===== src/rtl/shift_sequencer_8bit_if.sv =====
// shift_sequencer_8bit_if: operand/mode/count request and result/status bus of the shift sequencer
interface shift_sequencer_8bit_if #(parameter int WIDTH = 8, parameter int CNT_W = 4);
    logic start;
    logic [WIDTH-1:0] load_data;
    logic sel0;
    logic sel1;
    logic cin;
    logic [CNT_W-1:0] count;
    logic [WIDTH-1:0] q;
    logic cout;
    logic busy;
    logic done;
    modport master(output start, load_data, sel0, sel1, cin, count, input q, cout, busy, done);
    modport slave(input start, load_data, sel0, sel1, cin, count, output q, cout, busy, done);
endinterface


===== src/rtl/shift_sequencer_8bit.sv =====
// shift_sequencer_8bit: loads an operand and shifts it right one bit per clock for a saturated count
module shift_sequencer_8bit #(
    parameter int WIDTH = 8,
    parameter int CNT_W = 4
) (
    input logic clk,
    input logic rst_n,
    shift_sequencer_8bit_if.slave bus
);
    typedef enum logic [1:0] {IDLE, SHIFT, DONE} state_t;
    state_t state;
    logic [1:0] mode;
    logic [CNT_W-1:0] remaining;
    logic [CNT_W-1:0] sat;
    logic [WIDTH-1:0] q;
    logic cout;
    logic busy;
    logic done;
    logic msb;
    always_comb begin
        sat = (bus.count > CNT_W'(WIDTH)) ? CNT_W'(WIDTH) : bus.count;
        msb = (mode == 2'b00) ? 1'b0 :
              (mode == 2'b01) ? q[0] :
              (mode == 2'b10) ? cout : q[WIDTH-1];
    end
    // busy/done are registered alongside state so they never glitch
    always_ff @(posedge clk or negedge rst_n) begin
        if (!rst_n) begin
            state <= IDLE;
            q <= '0;
            cout <= 1'b0;
            mode <= 2'b00;
            remaining <= '0;
            busy <= 1'b0;
            done <= 1'b0;
        end else begin
            case (state)
                IDLE: if (bus.start) begin
                    q <= bus.load_data;
                    cout <= bus.cin;
                    mode <= {bus.sel1, bus.sel0};
                    remaining <= sat;
                    state <= (sat != '0) ? SHIFT : DONE;
                    busy <= (sat != '0);
                    done <= (sat == '0);
                end
                SHIFT: begin
                    q <= {msb, q[WIDTH-1:1]};
                    cout <= q[0];
                    remaining <= remaining - CNT_W'(1);
                    if (remaining == CNT_W'(1)) begin
                        state <= DONE;
                        busy <= 1'b0;
                        done <= 1'b1;
                    end
                end
                DONE: begin
                    state <= IDLE;
                    done <= 1'b0;
                end
                default: begin
                    state <= IDLE;
                    busy <= 1'b0;
                    done <= 1'b0;
                end
            endcase
        end
    end
    assign bus.q = q;
    assign bus.cout = cout;
    assign bus.busy = busy;
    assign bus.done = done;
endmodule


===== src/flat_wrapper.sv =====
// flat-port wrapper written by rule: the top's interface ports become plain ports
module shift_sequencer_8bit_flat 
#(
    parameter int WIDTH = 8,
    parameter int CNT_W = 4
)
  (clk, rst_n, bus_start, bus_load_data, bus_sel0, bus_sel1, bus_cin, bus_count, bus_q, bus_cout, bus_busy, bus_done);
  shift_sequencer_8bit_if #(.WIDTH(WIDTH), .CNT_W(CNT_W)) bus_i ();
  input logic clk;
  input logic rst_n;
  input wire logic [$bits(bus_i.start)-1:0] bus_start;
  input wire logic [$bits(bus_i.load_data)-1:0] bus_load_data;
  input wire logic [$bits(bus_i.sel0)-1:0] bus_sel0;
  input wire logic [$bits(bus_i.sel1)-1:0] bus_sel1;
  input wire logic [$bits(bus_i.cin)-1:0] bus_cin;
  input wire logic [$bits(bus_i.count)-1:0] bus_count;
  output wire logic [$bits(bus_i.q)-1:0] bus_q;
  output wire logic [$bits(bus_i.cout)-1:0] bus_cout;
  output wire logic [$bits(bus_i.busy)-1:0] bus_busy;
  output wire logic [$bits(bus_i.done)-1:0] bus_done;
  assign bus_i.start = bus_start;
  assign bus_i.load_data = bus_load_data;
  assign bus_i.sel0 = bus_sel0;
  assign bus_i.sel1 = bus_sel1;
  assign bus_i.cin = bus_cin;
  assign bus_i.count = bus_count;
  assign bus_q = bus_i.q;
  assign bus_cout = bus_i.cout;
  assign bus_busy = bus_i.busy;
  assign bus_done = bus_i.done;
  shift_sequencer_8bit #(.WIDTH(WIDTH), .CNT_W(CNT_W)) u_core (.clk(clk), .rst_n(rst_n), .bus(bus_i));
endmodule

===== config.mk =====
export PLATFORM = ihp-sg13g2
export DESIGN_NAME = shift_sequencer_8bit_flat
export DESIGN_NICKNAME = d
export VERILOG_FILES = /design/src/rtl/shift_sequencer_8bit_if.sv /design/src/rtl/shift_sequencer_8bit.sv /design/src/flat_wrapper.sv
export SDC_FILE = /design/constraint.sdc
export NUM_CORES = 1
export LEC_CHECK = 0
export ABC_CLOCK_PERIOD_IN_PS = 920
export BUFFER_PORTS_ARGS = -buffer_cell sg13g2_buf_2
export CAP_MARGIN = 20
export CORE_AREA = 25 25 88 91
export DETAILED_ROUTE_END_ITERATION = 10
export DIE_AREA = 0 0 113 116
export PLACE_DENSITY = 0.67
export SYNTH_ARGS = -nofsm -noshare
export SYNTH_HDL_FRONTEND = slang
export SYNTH_SLANG_ARGS = --single-unit

===== constraint.sdc =====
create_clock -name clk -period 0.92 [get_ports clk]
set_input_delay 0.046 -clock clk [delete_from_list [all_inputs] [get_ports clk]]
set_output_delay 0.046 -clock clk [all_outputs]
set_load 0.01 [all_outputs]

* After elaboration in Yosys (flattened, before gate mapping)
Cells that the tools add are included.
Word-level totals: flip-flop bits (word level) 19, bits of input ports 18, output and inout bits 11, logic and storage cells 49
Cells by class: add/subtract/negate cells 1, $lt $le $gt $ge 1, equal/unequal tests 8, mux-type cells 20, bitwise gates (word level) 1, reduce and logical (&&, ||, !) cells 10
Operators by type and width (count):
- case mux 8 bit (2 select lines) | 1
- two-way mux 1 bit | 8
- two-way mux 4 bit | 2
- two-way mux 8 bit | 1
- case mux 4 bit (2 select lines) | 1
- two-way mux 2 bit | 3
- AND reduction 2 bit | 3
- AND reduction 3 bit | 2
- equality test 2 x 1 -> 1 bit (second input constant) | 2
- equality test 2 bit (second input constant) | 2
- equality test 4 x 1 -> 1 bit (second input constant) | 1
- > comparator 4 bit (second input constant) | 1
- zero test 2 bit | 2
- zero test 4 bit | 1
- != test 4 x 1 -> 1 bit (second input constant) | 1
- case mux 1 bit (2 select lines) | 2
- case mux 2 bit (2 select lines) | 1
- nonzero test 4 bit | 1
- subtractor 4 x 1 -> 4 bit (second input constant) | 1
- case mux 1 bit (3 select lines) | 1
- != test 2 x 1 -> 1 bit (second input constant) | 1
- != test 2 bit (second input constant) | 1
- nonzero test 2 bit | 1
- inverter 1 bit | 1

* Logic depth before layout (Yosys ltp)
Gate-level depths: netlist of the first run.
word-level depth 6, gate-level depth with buffers 5, depth with buffers taken out 4

* Worst setup path before layout of the first run
Ideal clock, no wire load.
path type flip-flop to flip-flop, start point register u_core.state[1], end point register u_core.cout, in the netlist u_core.bus.cout, setup time 0.122 ns, arrival 0.727 ns, required time 0.798 ns, slack 0.071 ns, stages on the path, launching flop included 5, path buffers 1, period minus slack after synthesis 0.849 ns, cell sequence dfrbpq_1 -> nand2b_2 -> buf_8 -> mux2_1 -> mux2_1
Between the ends: cells in the longest elaborated chain, start to end 3, elaborated cells between the ends (all ways) 6, classes of those cells eq/ne (2); mux (1); reduce/logical (3)
Ends and longest elaborated chain:
- start: declaration | line shift_sequencer_8bit.sv:11 | state_t state;
- start signal: assignment | line shift_sequencer_8bit.sv:43 | state <= (sat != '0) ? SHIFT : DONE;
- equality test 2 x 1 -> 1 bit / zero test 2 bit (equally long branches) | line shift_sequencer_8bit.sv:37 | case (state)
- nonzero test 2 bit (no source line) / != test 2 bit (equally long branches)
- AND reduction 2 bit (no source line)
- end signal: assignment | line shift_sequencer_8bit.sv:40 | cout <= bus.cin;
- end signal: assignment | line shift_sequencer_8bit.sv:49 | cout <= q[0];
- end: declaration | line shift_sequencer_8bit.sv:16 | logic cout;
Parallel ways exist; a longest one is shown, timed or not. A chain may end at the register's enable or synchronous reset.

* Worst setup path after layout of the first run
start point register u_core.state[0], end point register u_core.q[4], in the netlist u_core.bus.q[4]
Between the ends: cells in the longest elaborated chain, start to end 3, elaborated cells between the ends (all ways) 6, classes of those cells eq/ne (2); mux (1); reduce/logical (3)
Ends and longest elaborated chain:
- equality test 2 x 1 -> 1 bit / zero test 2 bit (equally long branches) | line shift_sequencer_8bit.sv:37
- nonzero test 2 bit (no source line) / != test 2 bit (equally long branches)
- AND reduction 2 bit (no source line)
- end signal: assignment | line shift_sequencer_8bit.sv:39 | q <= bus.load_data;
- end signal: assignment | line shift_sequencer_8bit.sv:48 | q <= {msb, q[WIDTH-1:1]};
- end: declaration | line shift_sequencer_8bit.sv:15 | logic [WIDTH-1:0] q;
Parallel ways exist; a longest one is shown, timed or not.

==> summary.txt, run 1 <==
Area leader, netlist: dfrbpq_1
Tap Cells: 0
Fin util: 0.530
Total core area: 4010 um2
Synth area leaders: dfrbpq_1 50%, mux2_1 20%, o21ai_1 4.1%
Syn avg cell area: 19.7 um2
Area delta synth->final: 21.2%
Post-synthesis instance total: 89
Congestion Overflow GR: 0
Startpoint Class: flip-flop
Post-synth top area share: 0.503
Crit Path Max Fanout: 8
Maximum vdd drop: 11200 uV
Final Net Count: 151
Drt first-iter violations: 33
Post-route cell area: 2120 um2
Status: finished, final reports clean
Routed WL: 3610 um
Placed Instances: 124
Clock Skew: 0.00662 ns
Capturing element type of the critical path: flip-flop
Final Non-Filler Cells: 133
Most frequent cells in the layout: 34 x buf_2, 19 x mux2_1, 17 x dfrbpq_1, 9 x buf_1, 8 x o21ai_1
Total power: 3470 uW
Clock transition at path regs: 0.06 ns
CTS H-tree lvls: 2
Layout cell share with drive strength beyond 1: 0.308
TritonCTS clock tree: built
Post-DRT Antenna Nets: 0
Multi-input gate area: 807 um2
FF+latch count, synth: 18
Pins over their fanout limit: 0
CTS Hold Bufs: 0
Die footprint: 13100 um2
Inserted Diodes: 0
Total track usage: 0.0401
Max_slew headroom: 0.889
Crit path from: u_core.state[0]$_DFFE_PN0P_
Most common cell after layout, fill and taps aside: buf_2
Post-layout minimum cycle time: 0.854 ns
Metal4 WL post-DR: 72 um
Skew-Pair Late Insertion Delay: 0.19 ns
Die Height: 116 um
Post-Place Setup Slack: 0.0411 ns
Port buffer count: 28
Final Max Tran Viols: 0
Clock Tree Root: buf_2
Fmax: 1.17 GHz
Setup Viol. Count Final: 0
Slew @ Worst Pin: 0.278 ns
Via count: 808
Clk buf depth: 2
Synth cell types: 21
Initial antenna violation count: 0
Residual DRC: 0
Min-delay src: bus_sel0
Avg Vias per Cell: 6.08
Warnings from Yosys: 1
Hold Crit Class: in2reg
TritonCTS buffer count: 5
Rows: 17
Length of routed wiring on Metal2: 1770 um
Worst setup path category: reg2reg
# IOs: 29
Vias in the first global route: 865
Syn_nets: 107
Hpwl dp: 2850 um
Tcrit/Tclk final: 0.928
CTS Sinks: 18
Drt wl/cell: 27.1 um
WP data arrival: 0.93 ns
RD Place Congestion: 0.532
Max-cap viol count: 0
Sequential cell area: 884 um2
First-pass GRT wire length: 5560 um
R2r setup slk: 0.07 ns
P_leak: 0.130 uW
Cell area after synthesis: 1750 um2
WP data required: 1.00 ns
Seq/Total Area, Yosys: 0.503
WL Metal3: 1770 um
Largest net degree at the start of global routing: 9
Final hold vios: 0
Setup ws final: 0.0664 ns
# fillers: 233
Starting Density: 0.437
FF-to-FF Start: u_core.state[0]$_DFFE_PN0P_
Placement-stage cell area: 2050 um2
DRT Pass-1 Iters: 4
Power density over the cells: 1630 nW/um2
Die X: 113 um
## sequential cells by signal, indices dropped and copies added (netlist names)
signal            cells
u_core.bus.q          8
u_core.remaining      4
u_core.mode           2
u_core.state          2
u_core.bus.busy       1
u_core.bus.cout       1
## final cells by class
| type | count | share of cell area |
|---|---|---|
| Clock inverter | 2 | 0.00512 |
| Sequential cell | 18 | 0.416 |
| Timing Repair Buffer | 40 | 0.173 |
| Clock buffer | 5 | 0.0213 |
| Multi-Input combinational cell | 66 | 0.380 |
| Inverter | 2 | 0.00512 |
## repair_timing
| action | 4_1_cts | 5_1_grt |
|---|---|---|
| setup endpoints to repair | 0 | 10 |
| hold endpoints to repair | 0 | 0 |
| setup buffers | 0 | 2 |
| gates resized for setup | 0 | 2 |
## critical path: stages (launching register included)
cell and delay (ns):
dfrbpq_1 0.22, o21ai_1 0.16, buf_4 0.18, mux2_1 0.17
## cell usage after synthesis, drive strengths merged
cell type	count
nor3	4
o21ai	8
or2	2
a221oi	1
a22oi	2
and2	1
nand2	1
a21oi	7
nor4	3
xnor2	1
nor2b	6
nand2b	2
mux2	19
nand3	2
buf	3
dfrbpq	18
nor2	7
inv	2
## through the flow
stage | hold slack (ns) | setup TNS, ns
after floorplan | 0.143 | 0
after global placement | 0.235 | 0
after detailed placement | 0.241 | 0
after CTS | 0.0249 | 0
after global routing | 0.0118 | -0.110
final | 0.0405 | 0
## layer usage
layer / part of all wire / GRT usage / vias up
Metal2: 0.49 / 0.0928 / 369
Metal4: 0.020 / 0 / 0
Metal5: 0 / 0 / -
Metal3: 0.49 / 0.0694 / 18
Metal1: - / - / 421
## kinds of logic after synthesis
logic type             Yosys count  share of synthesized area
AND/OR/NAND/NOR                 28                      0.155
multiplexers                    19                      0.197
AO/OA/AOI/OAI                   18                     0.0983
flip-flops                      18                      0.503
buffers and inverters            5                     0.0383
XOR/XNOR                         1                    0.00828
## report_power, final
group / switching (uW) / internal, uW
Sequential: 228 / 1610
Clock: 173 / 114
Combinational: 564 / 784
Total: 966 / 2500
## final timing paths
check                                                        to  depth (start not counted)
worst max-delay path                u_core.bus.q[4]$_DFFE_PN0P_                          3
max in group asynchronous            u_core.mode[1]$_DFFE_PN0P_                          2
min in group asynchronous       u_core.remaining[3]$_DFFE_PN0P_                          1
worst min-delay path                 u_core.mode[0]$_DFFE_PN0P_                          2
worst min register to register      u_core.bus.busy$_DFFE_PN0P_                          2
worst max register to register      u_core.bus.q[4]$_DFFE_PN0P_                          3
No activity file was read; power rests on OpenSTA's default activity.
==> run 2, diff against run 1 <==
CORE_AREA = 18 18 81 84   (was 25 25 88 91)
DIE_AREA = 0 0 99 102   (was 0 0 113 116)
SETUP_SLACK_MARGIN = 0.1   (was unset)
SLEW_MARGIN = 0   (was unset)
==> run 2 against run 1 <==
Wire length is 5.2% lower. Register-to-register slack is essentially flat. Setup slack improved by 0.0043 ns. Via count is 1.9% lower. Die area decreased by 23%. First-iteration DRC count is 6.1% higher. Sequential power about the same. Non-clock buffer count is 4 higher. Clock power rose by 5%. Critical path depth grew 2. Highest routed layer unchanged.
==> summary.txt, run 2 (synthesis results as in run 1) <==
Skew-Pair Late Insertion Delay: 0.19 ns (about the same)
RSZ-0062 raised after global routing: true
Initial antenna violation count: 0 (unchanged)
Setup Viol. Count Final: 0 (unchanged)
Layout cell share with drive strength beyond 1: 0.341 (was 0.308)
Pins over their fanout limit: 0 (unchanged)
CP cell instances: buf_2 -> nand2b_1 -> buf_2 -> nor3_1 -> or2_1 (was o21ai_1 -> buf_4 -> mux2_1)
Most frequent cells in the layout: 38 x buf_2, 19 x mux2_1, 16 x dfrbpq_1, 10 x buf_1, 8 x o21ai_1 (was 34 x buf_2, 19 x mux2_1, 17 x dfrbpq_1, 9 x buf_1, 8 x o21ai_1)
Starting Density: 0.437 (unchanged)
WP data arrival: 0.93 ns (about the same)
CP top delay family: simple AND/OR/NAND/NOR gates (was flip-flops)
Residual DRC: 0 (unchanged)
Placement-stage cell area: 2040 um2 (was 2050 um2)
Slew @ Worst Pin: 0.385 ns (was 0.278 ns)
Largest Register: u_core.bus.q (unchanged)
Port buffer count: 28 (unchanged)
Clock Skew: 0.00743 ns (was 0.00662 ns)
Die footprint: 10100 um2 (was 13100 um2)
RD Place Congestion: 0.489 (was 0.532)
WL Metal3: 1620 um (was 1770 um)
Worst setup path category: reg2reg (unchanged)
Slowest CP cell: dfrbpq_2 (was dfrbpq_1)
Max_slew headroom: 0.846 (was 0.889)
Largest register FFs: 8 (unchanged)
Total core area: 4010 um2 (unchanged)
Post-layout minimum cycle time: 0.849 ns (was 0.854 ns)
Routed WL: 3420 um (was 3610 um)
Drt wl/cell: 24.8 um (was 27.1 um)
Post-DRT Antenna Nets: 0 (unchanged)
Final hold vios: 0 (unchanged)
Placed Instances: 123 (was 124)
Clk buf depth: 2 (unchanged)
Hold_ws: 0.0484 ns (was 0.0405 ns)
Crit-path most repeated cell: buf_2
TritonCTS buffer count: 5 (unchanged)
P_leak: 0.123 uW (was 0.130 uW)
Metal4 WL post-DR: 48 um (was 72 um)
Power density over the cells: 1620 nW/um2 (was 1630 nW/um2)
Delay of the slowest critical-path stage: 0.22 ns (about the same)
Length of routed wiring on Metal2: 1750 um (was 1770 um)
WP data required: 1.00 ns (about the same)
Largest net degree at the start of global routing: 9 (unchanged)
Clock transition at path regs: 0.06 ns (about the same)
Vias in the first global route: 882 (was 865)
Total track usage: 0.0514 (was 0.0401)
Post-route cell area: 2170 um2 (was 2120 um2)
Hpwl dp: 2590 um (was 2850 um)
Most common cell after layout, fill and taps aside: buf_2 (unchanged)
Startpoint Class: flip-flop (unchanged)
DRT Pass-1 Iters: 4 (unchanged)
Final Max Tran Viols: 0 (unchanged)
# fillers: 240 (was 233)
CTS Sinks: 18 (unchanged)
Maximum vdd drop: 5830 uV (was 11200 uV)
Hold Crit Class: in2reg (unchanged)
Inserted Diodes: 0 (unchanged)
Crit Path Max Fanout: 7 (was 8)
Die Height: 102 um (was 116 um)
Area delta synth->final: 24.0% (was 21.2%)
CTS Hold Bufs: 0 (unchanged)
Setup TNS: 0 ns (unchanged)
Drt first-iter violations: 35 (was 33)
TritonCTS clock tree: built (unchanged)
Biggest regs: u_core.bus.q: 8 flops, u_core.remaining: 4 flops (unchanged)
Final Net Count: 155 (was 151)
Congestion Overflow GR: 0 (unchanged)
# IOs: 29 (unchanged)
Tap Cells: 0 (unchanged)
Total power: 3520 uW (was 3470 uW)
Capturing element type of the critical path: flip-flop (unchanged)
Fmax: 1.18 GHz (was 1.17 GHz)
CTS H-tree lvls: 2 (unchanged)
Final Non-Filler Cells: 138 (was 133)
Rows: 17 (unchanged)
Via count: 793 (was 808)
Avg Vias per Cell: 5.75 (was 6.08)
Die X: 99 um (was 113 um)
First-pass GRT wire length: 5490 um (was 5560 um)
Buffers & Inverters on Critical Path: 2 (was 1)
Clock Tree Root: buf_2 (unchanged)
Status: finished, final reports clean (unchanged)
Max-cap viol count: 0 (unchanged)
Tcrit/Tclk final: 0.923 (was 0.928)
==> run 2: cell types whose count changed in the layout (fill, tap and decap cells not counted), sizes merged <==
cell	previous run	this run
buf	45	50
==> run 2: power breakdown <==
part	switching [uW]	internal, uW
sequential	217	1610
combinational	572	818
clock	176	126
total	964	2550
==> run 2: per-stage QoR <==
| step | worst slack, ns | util |
|---|---|---|
| 6_report | 0.0707 | 0.542 |
| 5_1_grt | 0.0134 | 0.542 |
| 4_1_cts | 0.0752 | 0.542 |
| 3_5_place_dp | 0.0167 | 0.508 |
| 3_3_place_gp | 0.0679 | 0.508 |
| 2_1_floorplan | 0.125 | - |
==> run 2: worst paths after layout <==
path / startpoint / depth (start not counted) / endpoint / slack, ns
setup / recovery: u_core.state[1]$_DFFE_PN0P_ / 5 / u_core.state[0]$_DFFE_PN0P_ / 0.07
hold / removal: bus_sel1 / 2 / u_core.mode[1]$_DFFE_PN0P_ / 0.05
setup reg to reg: u_core.state[1]$_DFFE_PN0P_ / 5 / u_core.state[0]$_DFFE_PN0P_ / 0.07
hold reg to reg: u_core.bus.busy$_DFFE_PN0P_ / 2 / u_core.bus.busy$_DFFE_PN0P_ / 0.33
max in group asynchronous: rst_n / 2 / u_core.bus.busy$_DFFE_PN0P_ / 0.61
min in group asynchronous: rst_n / 1 / u_core.remaining[3]$_DFFE_PN0P_ / 0.10
==> run 2: area by class of cell <==
class,count,area [um2],area share
inverters,2,10.9,0.00501
repair buffers,44,403,0.185
clock inverters,2,10.9,0.00501
flip-flops and latches,18,885,0.407
multi-input cells,66,811,0.373
clock buffers,6,52.6,0.0242
==> run 2: what timing repair did <==
| item | 4_1_cts | 5_1_grt |
|---|---|---|
| endpoints found under the hold margin | 0 | 0 |
| setup buffers | 7 | 0 |
| cloned | 0 | 0 |
| gates resized for setup | 8 | 0 |
| pin swaps | 5 | 3 |
| endpoints found under the setup margin | 16 | 17 |
==> run 2: metal layers <==
| metal | track usage | share of wire | up-vias |
|---|---|---|---|
| Metal1 | - | - | 430 |
| Metal2 | 0.123 | 0.51 | 350 |
| Metal3 | 0.0862 | 0.47 | 13 |
| Metal4 | 0 | 0.014 | 0 |
| Metal5 | 0 | 0 | - |
==> run 2: worst reg2reg max path: cells and delay by family, from the launching register on <==
kind                   cells  stage delay [ns]
buffers and inverters      2             0.19
AND/OR/NAND/NOR            3             0.32
flip-flops                 1             0.22
==> run 3, diff against run 2 <==
CTS_BUF_LIST = sg13g2_buf_4   (was unset)
==> run 3 against run 2 <==
Setup slack better by 0.0043 ns. Fmax increased by 0.51%. Highest routed layer unchanged. Largest cell class unchanged. Sequential share of layout area fell by 0.47 points.
==> summary.txt, run 3 (synthesis results as in run 1) <==
P_leak: 0.122 uW (was 0.123 uW)
Setup ws final: 0.0750 ns (was 0.0707 ns)
Clock transition at path regs: 0.04 ns (was 0.06 ns)
Port buffer count: 28 (unchanged)
CTS Hold Bufs: 0 (unchanged)
Die X: 99 um (unchanged)
Drt first-iter violations: 31 (was 35)
Placement-stage cell area: 2040 um2 (unchanged)
Slew @ Worst Pin: 0.385 ns (about the same)
Drt wl/cell: 24.7 um (was 24.8 um)
R2r setup slk: 0.08 ns (was 0.07 ns)
WP data required: 0.98 ns (was 1.00 ns)
Largest register FFs: 8 (unchanged)
Startpoint Class: flip-flop (unchanged)
Total core area: 4010 um2 (unchanged)
Post-layout minimum cycle time: 0.845 ns (was 0.849 ns)
Power density over the cells: 1640 nW/um2 (was 1620 nW/um2)
TritonCTS clock tree: built (unchanged)
Reg2reg path depth: 5 (unchanged)
Clock Tree Root: buf_4 (was buf_2)
RD Place Congestion: 0.489 (unchanged)
Initial antenna violation count: 0 (unchanged)
Total power: 3620 uW (was 3520 uW)
Hold Crit Class: in2reg (unchanged)
Largest Register: u_core.bus.q (unchanged)
Crit Path Max Fanout: 7 (unchanged)
CTS Sinks: 18 (unchanged)
Post-DRT Antenna Nets: 0 (unchanged)
Worst min-delay path endpoint: u_core.mode[1]$_DFFE_PN0P_ (unchanged)
TritonCTS buffer count: 5 (unchanged)
Fmax: 1.18 GHz (about the same)
WP data arrival: 0.91 ns (was 0.93 ns)
Tap Cells: 0 (unchanged)
Setup TNS: 0 ns (unchanged)
Fin util: 0.548 (was 0.542)
Clock Skew: 0.00531 ns (was 0.00743 ns)
Starting Density: 0.437 (unchanged)
Die footprint: 10100 um2 (unchanged)
CTS H-tree lvls: 2 (unchanged)
Hold path depth: 2 (unchanged)
Max_slew headroom: 0.846 (about the same)
Avg Vias per Cell: 5.78 (was 5.75)
Routed WL: 3410 um (was 3420 um)
Status: finished, final reports clean (unchanged)
Post-Place Setup Slack: 0.0167 ns (unchanged)
Area delta synth->final: 25.5% (was 24.0%)
Max-cap viol count: 0 (unchanged)
Congestion Overflow GR: 0 (unchanged)
First-pass GRT wire length: 5490 um (unchanged)
Most frequent cells in the layout: 33 x buf_2, 19 x mux2_1, 16 x dfrbpq_1, 9 x buf_1, 8 x o21ai_1 (was 38 x buf_2, 19 x mux2_1, 16 x dfrbpq_1, 10 x buf_1, 8 x o21ai_1)
# IOs: 29 (unchanged)
Tcrit/Tclk final: 0.918 (was 0.923)
Layout cell share with drive strength beyond 1: 0.341 (unchanged)
Worst setup path category: reg2reg (unchanged)
Maximum vdd drop: 5830 uV (about the same)
Total track usage: 0.0514 (unchanged)
Setup Viol. Count Final: 0 (unchanged)
RSZ-0062 raised after global routing: true (unchanged)
Via count: 798 (was 793)
Most common cell after layout, fill and taps aside: buf_2 (unchanged)
Skew-Pair Late Insertion Delay: 0.19 ns (about the same)
Clk buf depth: 2 (unchanged)
FF-to-FF Start: u_core.state[1]$_DFFE_PN0P_ (unchanged)
Inserted Diodes: 0 (unchanged)
Final hold vios: 0 (unchanged)
Final Net Count: 155 (unchanged)
Min-delay src: bus_sel1 (unchanged)
DRT Pass-1 Iters: 4 (unchanged)
Largest net degree at the start of global routing: 9 (unchanged)
Final Max Tran Viols: 0 (unchanged)
Vias in the first global route: 882 (unchanged)
Residual DRC: 0 (unchanged)
Die Height: 102 um (unchanged)
Pins over their fanout limit: 0 (unchanged)
Biggest regs: u_core.bus.q: 8 flops, u_core.remaining: 4 flops (unchanged)
# fillers: 239 (was 240)
Capturing element type of the critical path: flip-flop (unchanged)
Hpwl dp: 2590 um (unchanged)
Reg2reg end: u_core.remaining[3]$_DFFE_PN0P_ (was u_core.state[0]$_DFFE_PN0P_)
Post-route cell area: 2200 um2 (was 2170 um2)
Rows: 17 (unchanged)
run 3: changes by cell type in the layout (fill, tap and decap cells not counted):
cell   change
buf_1      -1
inv_1      +1
buf_4      +5
buf_2      -5
run 3: how the worst max path moves through the flow:
stage / startpoint / endpoint / slack (ns)
final: u_core.state[1]$_DFFE_PN0P_ / u_core.remaining[3]$_DFFE_PN0P_ / 0.08
after global routing: u_core.state[1]$_DFFE_PN0P_ / u_core.remaining[3]$_DFFE_PN0P_ / 0.02
after CTS: u_core.state[1]$_DFFE_PN0P_ / u_core.remaining[3]$_DFFE_PN0P_ / 0.08
after detailed placement: u_core.state[0]$_DFFE_PN0P_ / u_core.remaining[1]$_DFFE_PN0P_ / 0.02
after global placement: u_core.state[0]$_DFFE_PN0P_ / u_core.remaining[1]$_DFFE_PN0P_ / 0.07
after floorplan: u_core.state[1]$_DFFE_PN0P_ / u_core.remaining[3]$_DFFE_PN0P_ / 0.13
run 3: repair_timing:
item | 4_1_cts | 5_1_grt
setup endpoints to repair | 16 | 16
resized for setup | 8 | 0
cloned | 0 | 0
pin swaps | 5 | 3
setup buffers | 7 | 0
run 3: layout make-up:
class | instances | area (um2) | share of cell area
timing repair buffer | 44 | 403 | 0.183
sequential | 18 | 885 | 0.403
inverter | 2 | 10.9 | 0.00495
clock buffer | 5 | 72.6 | 0.0330
clock inverter | 3 | 16.3 | 0.00743
multi-input combinational | 66 | 811 | 0.369
run 3: layer usage:
| metal | GRT usage | part of all wire | routed length, um |
|---|---|---|---|
| Metal5 | 0 | 0 | 0 |
| Metal2 | 0.123 | 0.51 | 1730 |
| Metal4 | 0 | 0.019 | 64 |
| Metal3 | 0.0862 | 0.47 | 1620 |
run 3: report_power, final:
part / internal [uW] / switching (uW)
logic: 818 / 574
clock network: 209 / 183
registers: 1610 / 217
total: 2640 / 974
run 3: per-stage QoR:
stage	cells	hold WS, ns
3_3_place_gp	123	0.235
5_1_grt	138	0.0429
6_report	138	0.0562
4_1_cts	138	0.0541
3_5_place_dp	123	0.249
2_1_floorplan	89	0.143
run 3: worst max-delay path: stages (launching register included):
cell,delay (ns)
dfrbpq_2,0.21
buf_2,0.09
nor4_2,0.17
nand3_1,0.10
o21ai_1,0.06
a221oi_1,0.09
